<file path="src/rtl/time_keeper_if.sv">
// rtl/time_keeper_if.sv - setting controls and time-of-day outputs of time_keeper
// dec_short exists only when TIME_DEC_EN is defined.
interface time_keeper_if;
  logic        setting_enable;
  logic        set_hr_or_min;
  logic        inc_short;
`ifdef TIME_DEC_EN
  logic        dec_short;
`endif
  logic [13:0] hour;
  logic [13:0] minute;
  logic [5:0]  second;
  logic        sec_tick;
  logic        min_tick;
  logic        setting_active;

  modport master (
`ifdef TIME_DEC_EN
    output dec_short,
`endif
    output setting_enable, set_hr_or_min, inc_short,
    input  hour, minute, second, sec_tick, min_tick, setting_active
  );

  modport slave (
`ifdef TIME_DEC_EN
    input  dec_short,
`endif
    input  setting_enable, set_hr_or_min, inc_short,
    output hour, minute, second, sec_tick, min_tick, setting_active
  );
endinterface

</file>
<file path="src/rtl/time_keeper.sv">
// rtl/time_keeper.sv - 24-hour time-of-day counter with button-driven setting mode
// Optional decrement button enabled by defining TIME_DEC_EN.
module time_keeper #(
  parameter int unsigned CLK_DIV = 50000000,
  parameter int unsigned PRESC_W = 32
) (
  input  logic         clk,
  input  logic         rst_n,
  time_keeper_if.slave bus
);

  localparam logic [PRESC_W-1:0] PRESC_MAX = PRESC_W'(CLK_DIV - 1);

  typedef enum logic {RUN, SET} state_t;

  state_t             state;
  logic [PRESC_W-1:0] presc_q;
  logic [4:0]         hour_q;
  logic [5:0]         minute_q;
  logic [5:0]         second_q;
  logic               sec_tick_q;
  logic               min_tick_q;
  logic               setting_active_q;
  logic               inc_prev;

  logic tick;
  logic sec_carry;
  logic min_carry;
  logic hr_carry;
  logic inc_rise;
  logic adj_up;
  logic adj_dn;

  // >= rather than == so a corrupted field still wraps on its next step
  assign tick      = (presc_q >= PRESC_MAX);
  assign sec_carry = (second_q >= 6'd59);
  assign min_carry = (minute_q >= 6'd59);
  assign hr_carry  = (hour_q >= 5'd23);
  assign inc_rise  = bus.inc_short & ~inc_prev;

`ifdef TIME_DEC_EN
  logic dec_prev;
  logic dec_rise;

  assign dec_rise = bus.dec_short & ~dec_prev;
  // Opposing presses in one cycle cancel out
  assign adj_up   = inc_rise & ~dec_rise;
  assign adj_dn   = dec_rise & ~inc_rise;

  always_ff @(posedge clk or negedge rst_n) begin
    if (!rst_n) dec_prev <= 1'b0;
    else        dec_prev <= bus.dec_short;
  end
`else
  assign adj_up = inc_rise;
  assign adj_dn = 1'b0;
`endif

  always_ff @(posedge clk or negedge rst_n) begin
    if (!rst_n) begin
      state            <= RUN;
      presc_q          <= '0;
      hour_q           <= '0;
      minute_q         <= '0;
      second_q         <= '0;
      sec_tick_q       <= 1'b0;
      min_tick_q       <= 1'b0;
      setting_active_q <= 1'b0;
      inc_prev         <= 1'b0;
    end else begin
      inc_prev <= bus.inc_short;
      case (state)
        RUN: begin
          // Carry into minute/hour still lands when this edge also enters SET
          if (tick && sec_carry) begin
            minute_q <= min_carry ? 6'd0 : minute_q + 6'd1;
            if (min_carry) hour_q <= hr_carry ? 5'd0 : hour_q + 5'd1;
          end
          if (bus.setting_enable) begin
            state            <= SET;
            setting_active_q <= 1'b1;
            presc_q          <= '0;
            second_q         <= '0;
            sec_tick_q       <= 1'b0;
            min_tick_q       <= 1'b0;
          end else begin
            presc_q    <= tick ? '0 : presc_q + PRESC_W'(1);
            sec_tick_q <= tick;
            min_tick_q <= tick & sec_carry;
            if (tick) second_q <= sec_carry ? 6'd0 : second_q + 6'd1;
          end
        end
        SET: begin
          presc_q    <= '0;
          second_q   <= '0;
          sec_tick_q <= 1'b0;
          min_tick_q <= 1'b0;
          if (adj_up) begin
            if (bus.set_hr_or_min) minute_q <= min_carry ? 6'd0 : minute_q + 6'd1;
            else                   hour_q   <= hr_carry  ? 5'd0 : hour_q + 5'd1;
          end else if (adj_dn) begin
            if (bus.set_hr_or_min)
              minute_q <= (minute_q == 6'd0 || minute_q > 6'd59) ? 6'd59 : minute_q - 6'd1;
            else
              hour_q   <= (hour_q == 5'd0 || hour_q > 5'd23) ? 5'd23 : hour_q - 5'd1;
          end
          if (!bus.setting_enable) begin
            state            <= RUN;
            setting_active_q <= 1'b0;
          end
        end
        default: state <= RUN;
      endcase
    end
  end

  assign bus.hour           = {9'd0, hour_q};
  assign bus.minute         = {8'd0, minute_q};
  assign bus.second         = second_q;
  assign bus.sec_tick       = sec_tick_q;
  assign bus.min_tick       = min_tick_q;
  assign bus.setting_active = setting_active_q;

endmodule

</file>
<file path="src/flat_wrapper.sv">
// flat-port wrapper written by rule: the top's interface ports become plain ports
module time_keeper_flat 
#(
  parameter int unsigned CLK_DIV = 50000000,
  parameter int unsigned PRESC_W = 32
)
  (clk, rst_n, bus_setting_enable, bus_set_hr_or_min, bus_inc_short, bus_hour, bus_minute, bus_second, bus_sec_tick, bus_min_tick, bus_setting_active);
  time_keeper_if bus_i ();
  input  logic clk;
  input  logic rst_n;
  input wire logic [$bits(bus_i.setting_enable)-1:0] bus_setting_enable;
  input wire logic [$bits(bus_i.set_hr_or_min)-1:0] bus_set_hr_or_min;
  input wire logic [$bits(bus_i.inc_short)-1:0] bus_inc_short;
  output wire logic [$bits(bus_i.hour)-1:0] bus_hour;
  output wire logic [$bits(bus_i.minute)-1:0] bus_minute;
  output wire logic [$bits(bus_i.second)-1:0] bus_second;
  output wire logic [$bits(bus_i.sec_tick)-1:0] bus_sec_tick;
  output wire logic [$bits(bus_i.min_tick)-1:0] bus_min_tick;
  output wire logic [$bits(bus_i.setting_active)-1:0] bus_setting_active;
  assign bus_i.setting_enable = bus_setting_enable;
  assign bus_i.set_hr_or_min = bus_set_hr_or_min;
  assign bus_i.inc_short = bus_inc_short;
  assign bus_hour = bus_i.hour;
  assign bus_minute = bus_i.minute;
  assign bus_second = bus_i.second;
  assign bus_sec_tick = bus_i.sec_tick;
  assign bus_min_tick = bus_i.min_tick;
  assign bus_setting_active = bus_i.setting_active;
  time_keeper #(.CLK_DIV(CLK_DIV), .PRESC_W(PRESC_W)) u_core (.clk(clk), .rst_n(rst_n), .bus(bus_i));
endmodule
</file>
<file path="config.mk">
export PLATFORM = ihp-sg13g2
export DESIGN_NAME = time_keeper_flat
export DESIGN_NICKNAME = d
export VERILOG_FILES = /design/src/rtl/time_keeper_if.sv /design/src/rtl/time_keeper.sv /design/src/flat_wrapper.sv
export SDC_FILE = /design/constraint.sdc
export NUM_CORES = 1
export LEC_CHECK = 0
export BUFFER_PORTS_ARGS = -buffer_cell sg13g2_buf_2
export CORE_MARGIN = 30
export CORE_UTILIZATION = 60
export DETAILED_ROUTE_END_ITERATION = 6
export PLACE_DENSITY = 0.86
export SKIP_CTS_REPAIR_TIMING = 1
export SYNTH_ARGS = -nofsm -noshare
export SYNTH_HDL_FRONTEND = slang
export SYNTH_SLANG_ARGS = --single-unit
</file>
<file path="constraint.sdc">
create_clock -name clk -period 4.1 [get_ports clk]
set_clock_uncertainty 0.15 [all_clocks]
set_input_delay 0.82 -clock clk [delete_from_list [all_inputs] [get_ports clk]]
set_output_delay 0.82 -clock clk [all_outputs]
set_load 0.01 [all_outputs]
</file>
==> results of run 1 <==
power breakdown:
group          switching [uW]  total [uW]  internal [uW]
Clock                    92.5         173           80.6
Combinational            44.5        76.7           32.2
Sequential               19.7         683            663
registers in the layout, summed over array words and instances, names as in the netlist:
register,count
u_core.minute_q,6
u_core.hour_q,5
u_core.bus.sec_tick,1
u_core.presc_q,26
u_core.bus.setting_active,1
u_core.bus.second,6
u_core.state,1
u_core.inc_prev,1
u_core.bus.min_tick,1
metal layers:
layer,global-route usage (%),up-vias
Metal1,-,1002
Metal5,0,-
Metal4,0,0
Metal3,7.275,20
Metal2,11.32,846
tightest hold or removal path, cell delays in order (launching register included):
cell and delay [ns]:
dfrbpq_1 0.20, inv_1 0.04, a21oi_1 0.05
area by class of cell:
cell class / count / share of cell area (%)
timing repair buffer: 38 / 6.567
tie: 17 / 2.537
multi-input combinational: 190 / 38.73
inverter: 10 / 1.119
clock buffer: 9 / 2.687
sequential: 48 / 48.36
final timing paths:
path                                             end  slack (ns)  cells past startpoint                      start
max in group asynchronous         u_core.minute_q[0]        2.40                      4                      rst_n
min in group asynchronous         u_core.presc_q[12]        0.66                      1                      rst_n
setup / recovery                  u_core.presc_q[25]        2.06                      7          u_core.presc_q[0]
setup reg to reg                  u_core.presc_q[25]        2.06                      7          u_core.presc_q[0]
hold / removal             u_core.bus.setting_active        0.16                      2  u_core.bus.setting_active
hold reg to reg            u_core.bus.setting_active        0.16                      2  u_core.bus.setting_active
layout by cell type (no fill, tap or decap), types with 6 or more instances in the layout:
| cell | instances |
|---|---|
| a21oi_1 | 12 |
| and2_1 | 8 |
| buf_1 | 14 |
| buf_2 | 24 |
| buf_4 | 9 |
| dfrbpq_1 | 48 |
| inv_1 | 10 |
| nand2_1 | 16 |
| nand2b_1 | 8 |
| nand3_1 | 9 |
| nand4_1 | 6 |
| nor2_1 | 41 |
| nor4_1 | 6 |
| o21ai_1 | 21 |
| tielo | 17 |
| xnor2_1 | 14 |
| xor2_1 | 10 |
logic make-up after synthesis:
logic type             after synthesis  synth area share, %
buffers and inverters               33                5.114
XOR/XNOR                            24                7.793
multiplexers                         1               0.4059
other                                1               0.1623
AO/OA/AOI/OAI                       44                9.736
flip-flops                          48                52.60
AND/OR/NAND/NOR                    121                24.19
per-stage QoR:
stage	instances	instance area, um^2
floorplan	288	4587
CTS	312	4863
global route	312	4863
finish	312	4863
detailed placement	303	4732
global placement	303	4732
synth_stat cells (5+ instances only):
library cell and n:
dfrbpq_1 48, nor2_1 41, buf_1 22, o21ai_1 21, nand2_1 16, xnor2_1 14
a21oi_1 12, inv_1 10, xor2_1 10, nand3_1 9, and2_1 8, nand2b_1 8
nand4_1 6, nor4_1 6, a22oi_1 5, nor2b_1 5, nor3_1 5
==> impl_metrics.csv, run 1 <==
group,metric,value,unit
detailed_routing,metal2Wirelength,3769,um
clock_network,clk_pin_slew,0.05,ns
final_layout,fill_cells,350,
worst_setup_path,max_stage_delay,0.37,ns
detailed_routing,top_layer,"Metal4",
floorplanning,num_io_pins,42,
detailed_routing,metal3_length,3198,um
worst_setup_path,crit_slowest_cell,"nand4_1",
place,place_ws,2.062,ns
synthesis,ys_top_cells_by_area,"dfrbpq_1 53%, nor2_1 6.7%, xnor2_1 4.5%, o21ai_1 4.3%, buf_1 3.6%",
global_routing,grt_pass1_wl,11140,um
synthesis,synth_top_area_share,52.60,%
final_layout,antennaDiodeCount,0,
worst_setup_path,cp_max_fo,7,
sta,hold_slack,0.1638,ns
sta,slew_viol_final,0,
detailed_routing,drtIter0Drc,103,
global_routing,first_global_vias,1828,
sta,tightest_slew,0.3819,ns
floorplanning,fp-row-count,22,
detailed_routing,via_count,1868,
job,cap_violations,0,
hold_path,hold_class,"flop to flop",
clock_network,htree_levels,3,
final_layout,postLayoutCoreUtil,68.05,%
final_layout,seqCellArea,0.002351,mm^2
place,post-dp-hpwl,5579,um
global_routing,grt-ovfl-total,0,
clock_network,cts_sinks,48,
sta,fmax,490.9,MHz
synthesis,syn_inst,272,
final_layout,drive_gt1_share,12.50,%
place,gp_congestion,0.5140,
floorplanning,core,0.007145,mm^2
detailed_routing,metal4_wirelength,54,um
run_status,status,"complete, no violations",
detailed_routing,antenna_left,0,
global_routing,grt_antenna_before_repair,0,
synthesis,syn_avg_cell_area,16.44,um^2
worst_setup_path,critical_path_class,"flop to flop",
synthesis,yosysSeqAreaShare,52.60,%
detailed_routing,drt_first_pass_iters,4,
sta,drv_fanout,0,
sta,relSlewSlack,84.77,%
worst_setup_path,required,4.05,ns
power,power,932.5,uW
clock_network,numCtsBuffers,9,
sta,finalSetupTns,0,ns
clock_network,cts_root_buf,"buf_4",
detailed_routing,drcViolationCount,0,
sta,grt_setup_unrepaired,"no",
place,portBuffers,24,
worst_setup_path,arrival,1.99,ns
power,p_per_area,191.8,mW/mm^2
power,p_leak,0.1628,uW
synthesis,synth_warnings,1,
detailed_routing,wirelength,7021,um
worst_setup_path,critPathLaunchType,"flop",
clock_network,cts_tree,"done",
clock_network,clk_latency,0.23,ns
power,peakVddDrop,1.633,mV
synthesis,syn_area,0.004471,mm^2
global_routing,globalRouteTotalUtil,4.539,%
detailed_routing,vias_per_cell,5.987,
floorplanning,num_tap_cells,0,
synthesis,synthFlopType,"dfrbpq_1",
floorplanning,chipHeight,146.3,um
final_layout,nNetsFinal,319,
floorplanning,start_util,62.57,%
detailed_routing,avgRoutedWirePerCell,22.50,um
synthesis,ys_ff_latch,48,
global_routing,grt_max_degree,9,
sta,setup_ws,2.063,ns
worst_setup_path,critPathTopFamily,"simple AND/OR/NAND/NOR gates",
sta,min_period_over_period,49.69,%
sta,setup_viol,0,
floorplanning,design.die.area,0.02141,mm^2
worst_setup_path,path_buf_inv,0,
sta,hold_viol,0,
floorplanning,die_w,146.3,um
clock_network,cts.path.max_buffers,2,
worst_setup_path,path_cells,"and4_2 -> nand4_1 -> nor3_2 -> nand4_1 -> nor3_2 -> a21oi_1 -> nor2_1",
worst_setup_path,cp-end-kind,"flop",
synthesis,synth.distinct_cells,30,
final_layout,area_growth,8.766,%
sta,fin_crit,2.037,ns
final_layout,multi_input_area,0.001883,mm^2
synthesis,yosysTopAreaCell,"dfrbpq_1",
Power figures use the tool's default switching activity.
==> run 2: changes to the inputs <==
Settings changed: ABC_AREA from default to 1, CORE_UTILIZATION 60 to 56, PLACE_DENSITY 0.86 to 0.81.
Clock period 4.1 ns to 2 ns, I/O delays scaled along.
==> impl_metrics.csv, run 2 <==
group,metric,value,unit
run_status,status,"complete, no violations",
global_routing,grt_pass1_wl,12050,um
power,peakVddDrop,15.95,mV
synthesis,synthFlopType,"dfrbpq_1",
worst_setup_path,path_buf_inv,2,
synthesis,synth_compound_area_share,5.014,%
detailed_routing,vias_per_cell,5.726,
synthesis,synth-simple-area-share,32.04,%
detailed_routing,drt_first_pass_iters,4,
detailed_routing,metal3_length,3467,um
clock_network,clk_latency,0.23,ns
sta,finalSetupTns,0,ns
sta,min_period_over_period,91.73,%
sta,hold_slack,0.1127,ns
synthesis,synth_xor_area_share,1.305,%
sta,tightest_slew,0.3035,ns
synthesis,synth_comb_area_leader,"simple AND/OR/NAND/NOR gates",
worst_setup_path,cp_max_fo,4,
sta,setup_viol,0,
sta,slew_viol_final,0,
floorplanning,chipHeight,149.2,um
clock_network,cts_sinks,48,
clock_network,cts_tree,"done",
global_routing,grt_antenna_before_repair,0,
clock_network,cts.path.max_buffers,2,
worst_setup_path,critPathLaunchType,"flop",
synthesis,syn_inst,305,
floorplanning,design.die.area,0.02225,mm^2
sta,fin_crit,1.835,ns
worst_setup_path,cp-end-kind,"flop",
clock_network,clk_pin_slew,0.05,ns
sta,fmax,545.1,MHz
detailed_routing,drcViolationCount,0,
place,place_ws,0.1487,ns
clock_network,numCtsBuffers,9,
detailed_routing,drtIter0Drc,104,
worst_setup_path,path_cells,"nand3_1 -> nor3_2 -> nand4_1 -> nor3_2 -> nand4_1 -> nor3_2 -> buf_1 -> nand2_2 -> inv_2 -> nor2_1 -> nor3_2",
worst_setup_path,critical_path_class,"flop to flop",
synthesis,yosysTopAreaCell,"dfrbpq_1",
detailed_routing,wirelength,7715,um
detailed_routing,antenna_left,0,
final_layout,nNetsFinal,357,
place,gp_congestion,0.5194,
floorplanning,die_w,149.2,um
clock_network,cts_root_buf,"buf_4",
power,power,1937,uW
final_layout,drive_gt1_share,14.57,%
sta,hold_viol,0,
synthesis,syn_area,0.004451,mm^2
detailed_routing,avgRoutedWirePerCell,22.04,um
synthesis,synth_commonest_cells,"50 x nand2_1, 48 x dfrbpq_1, 41 x inv_1",
worst_setup_path,rrSetupSlack,0.17,ns
final_layout,antennaDiodeCount,0,
worst_setup_path,crit_top_cell,"nor3_2",
hold_path,hold_class,"input port to flop",
global_routing,first_global_vias,2034,
final_layout,final_common_cell,"nand2_1",
synthesis,synth_warnings,1,
worst_setup_path,arrival,1.78,ns
detailed_routing,metal4_wirelength,204,um
worst_setup_path,crit_slowest_cell,"dfrbpq_1",
worst_setup_path,max_stage_delay,0.22,ns
place,post-dp-hpwl,5993,um
sta,drv_fanout,0,
final_layout,largest_register_ffs,26,
power,p_leak,0.1946,uW
final_layout,top_register,"u_core.presc_q",
synthesis,ys_top_cells_by_area,"dfrbpq_1 53%, nand2_1 8.2%, nor2_1 5.9%, inv_1 5.0%, nor3_1 4.9%",
floorplanning,num_tap_cells,0,
global_routing,globalRouteTotalUtil,4.808,%
sta,relSlewSlack,87.89,%
detailed_routing,metal2Wirelength,4043,um
final_layout,layout_common_cells,"49 x nand2_1, 48 x dfrbpq_1, 41 x inv_1, 36 x nor2_1, 29 x buf_2",
synthesis,synthMuxAreaShare,0,%
floorplanning,fp-row-count,23,
floorplanning,num_io_pins,42,
job,cap_violations,0,
global_routing,grt_max_degree,9,
floorplanning,core,0.007720,mm^2
synthesis,synth.distinct_cells,25,
power,p_per_area,395.5,mW/mm^2
sta,setup_ws,0.1654,ns
synthesis,ys_ff_latch,48,
worst_setup_path,critPathTopFamily,"simple AND/OR/NAND/NOR gates",
floorplanning,start_util,57.65,%
place,portBuffers,24,
clock_network,htree_levels,3,
synthesis,synth_most_common_cell,"nand2_1",
synthesis,synth_top_area_share,52.83,%
synthesis,syn_avg_cell_area,14.59,um^2
detailed_routing,via_count,2004,
global_routing,grt-ovfl-total,0,
worst_setup_path,required,1.95,ns
synthesis,yosysSeqAreaShare,52.83,%
final_layout,area_growth,10.03,%
-- run 2: changes by cell type after synthesis, moves of 11 or more --
| cell | before | now |
|---|---|---|
| xnor2_1 | 14 | 3 |
| nand3_1 | 9 | 22 |
| o21ai_1 | 21 | 9 |
| inv_1 | 10 | 41 |
| nand2_1 | 16 | 50 |
| nor3_1 | 5 | 24 |
-- run 2: cell type report --
| class | count | area, um^2 |
|---|---|---|
| multi-input cells | 193 | 1711 |
| tie cells | 17 | 123.4 |
| inverters | 42 | 230.4 |
| fillers | 401 | 2823 |
| flip-flops and latches | 48 | 2351 |
| clock buffers | 9 | 130.6 |
| repair buffers | 41 | 350.2 |
-- run 2: final timing paths --
check,from,end,cells after the start
setup reg to reg,u_core.presc_q[0],u_core.presc_q[20],11
max in group asynchronous,rst_n,u_core.presc_q[5],3
hold reg to reg,u_core.presc_q[23],u_core.presc_q[23],2
setup / recovery,u_core.presc_q[0],u_core.presc_q[20],11
min in group asynchronous,rst_n,u_core.presc_q[13],1
hold / removal,bus_inc_short,u_core.inc_prev,1
-- run 2: cells by family (layout without fill, tap and decap cells) --
group                     after synthesis  count (layout)
and+or+nand+nor                       165             165
buffers and inverters                  63              92
DFF                                    48              48
AOI/OAI and AO/OA                      24              24
xor gates and xnor gates                4               4
other                                   1              17
-- run 2: per-layer routing --
metal   vias to the layer above  part of all wire, %  global-route usage [%]
Metal3                       37                   45                   7.802
Metal5                        -                    0                       0
Metal1                     1080                    -                       -
Metal4                        0                  2.6                       0
Metal2                      887                   52                   11.87
-- run 2: metrics by stage --
step,area [um^2],cells,utilization [%]
2_1_floorplan,4567,321,-
3_3_place_gp,4737,338,61.36
3_5_place_dp,4737,338,61.36
4_1_cts,4868,347,63.06
5_1_grt,4897,350,63.43
6_report,4897,350,63.43
-- run 2: report_power, final --
group	switching (uW)	internal, uW
registers	34.8	1360
clock network	197	165
logic	107	71.6
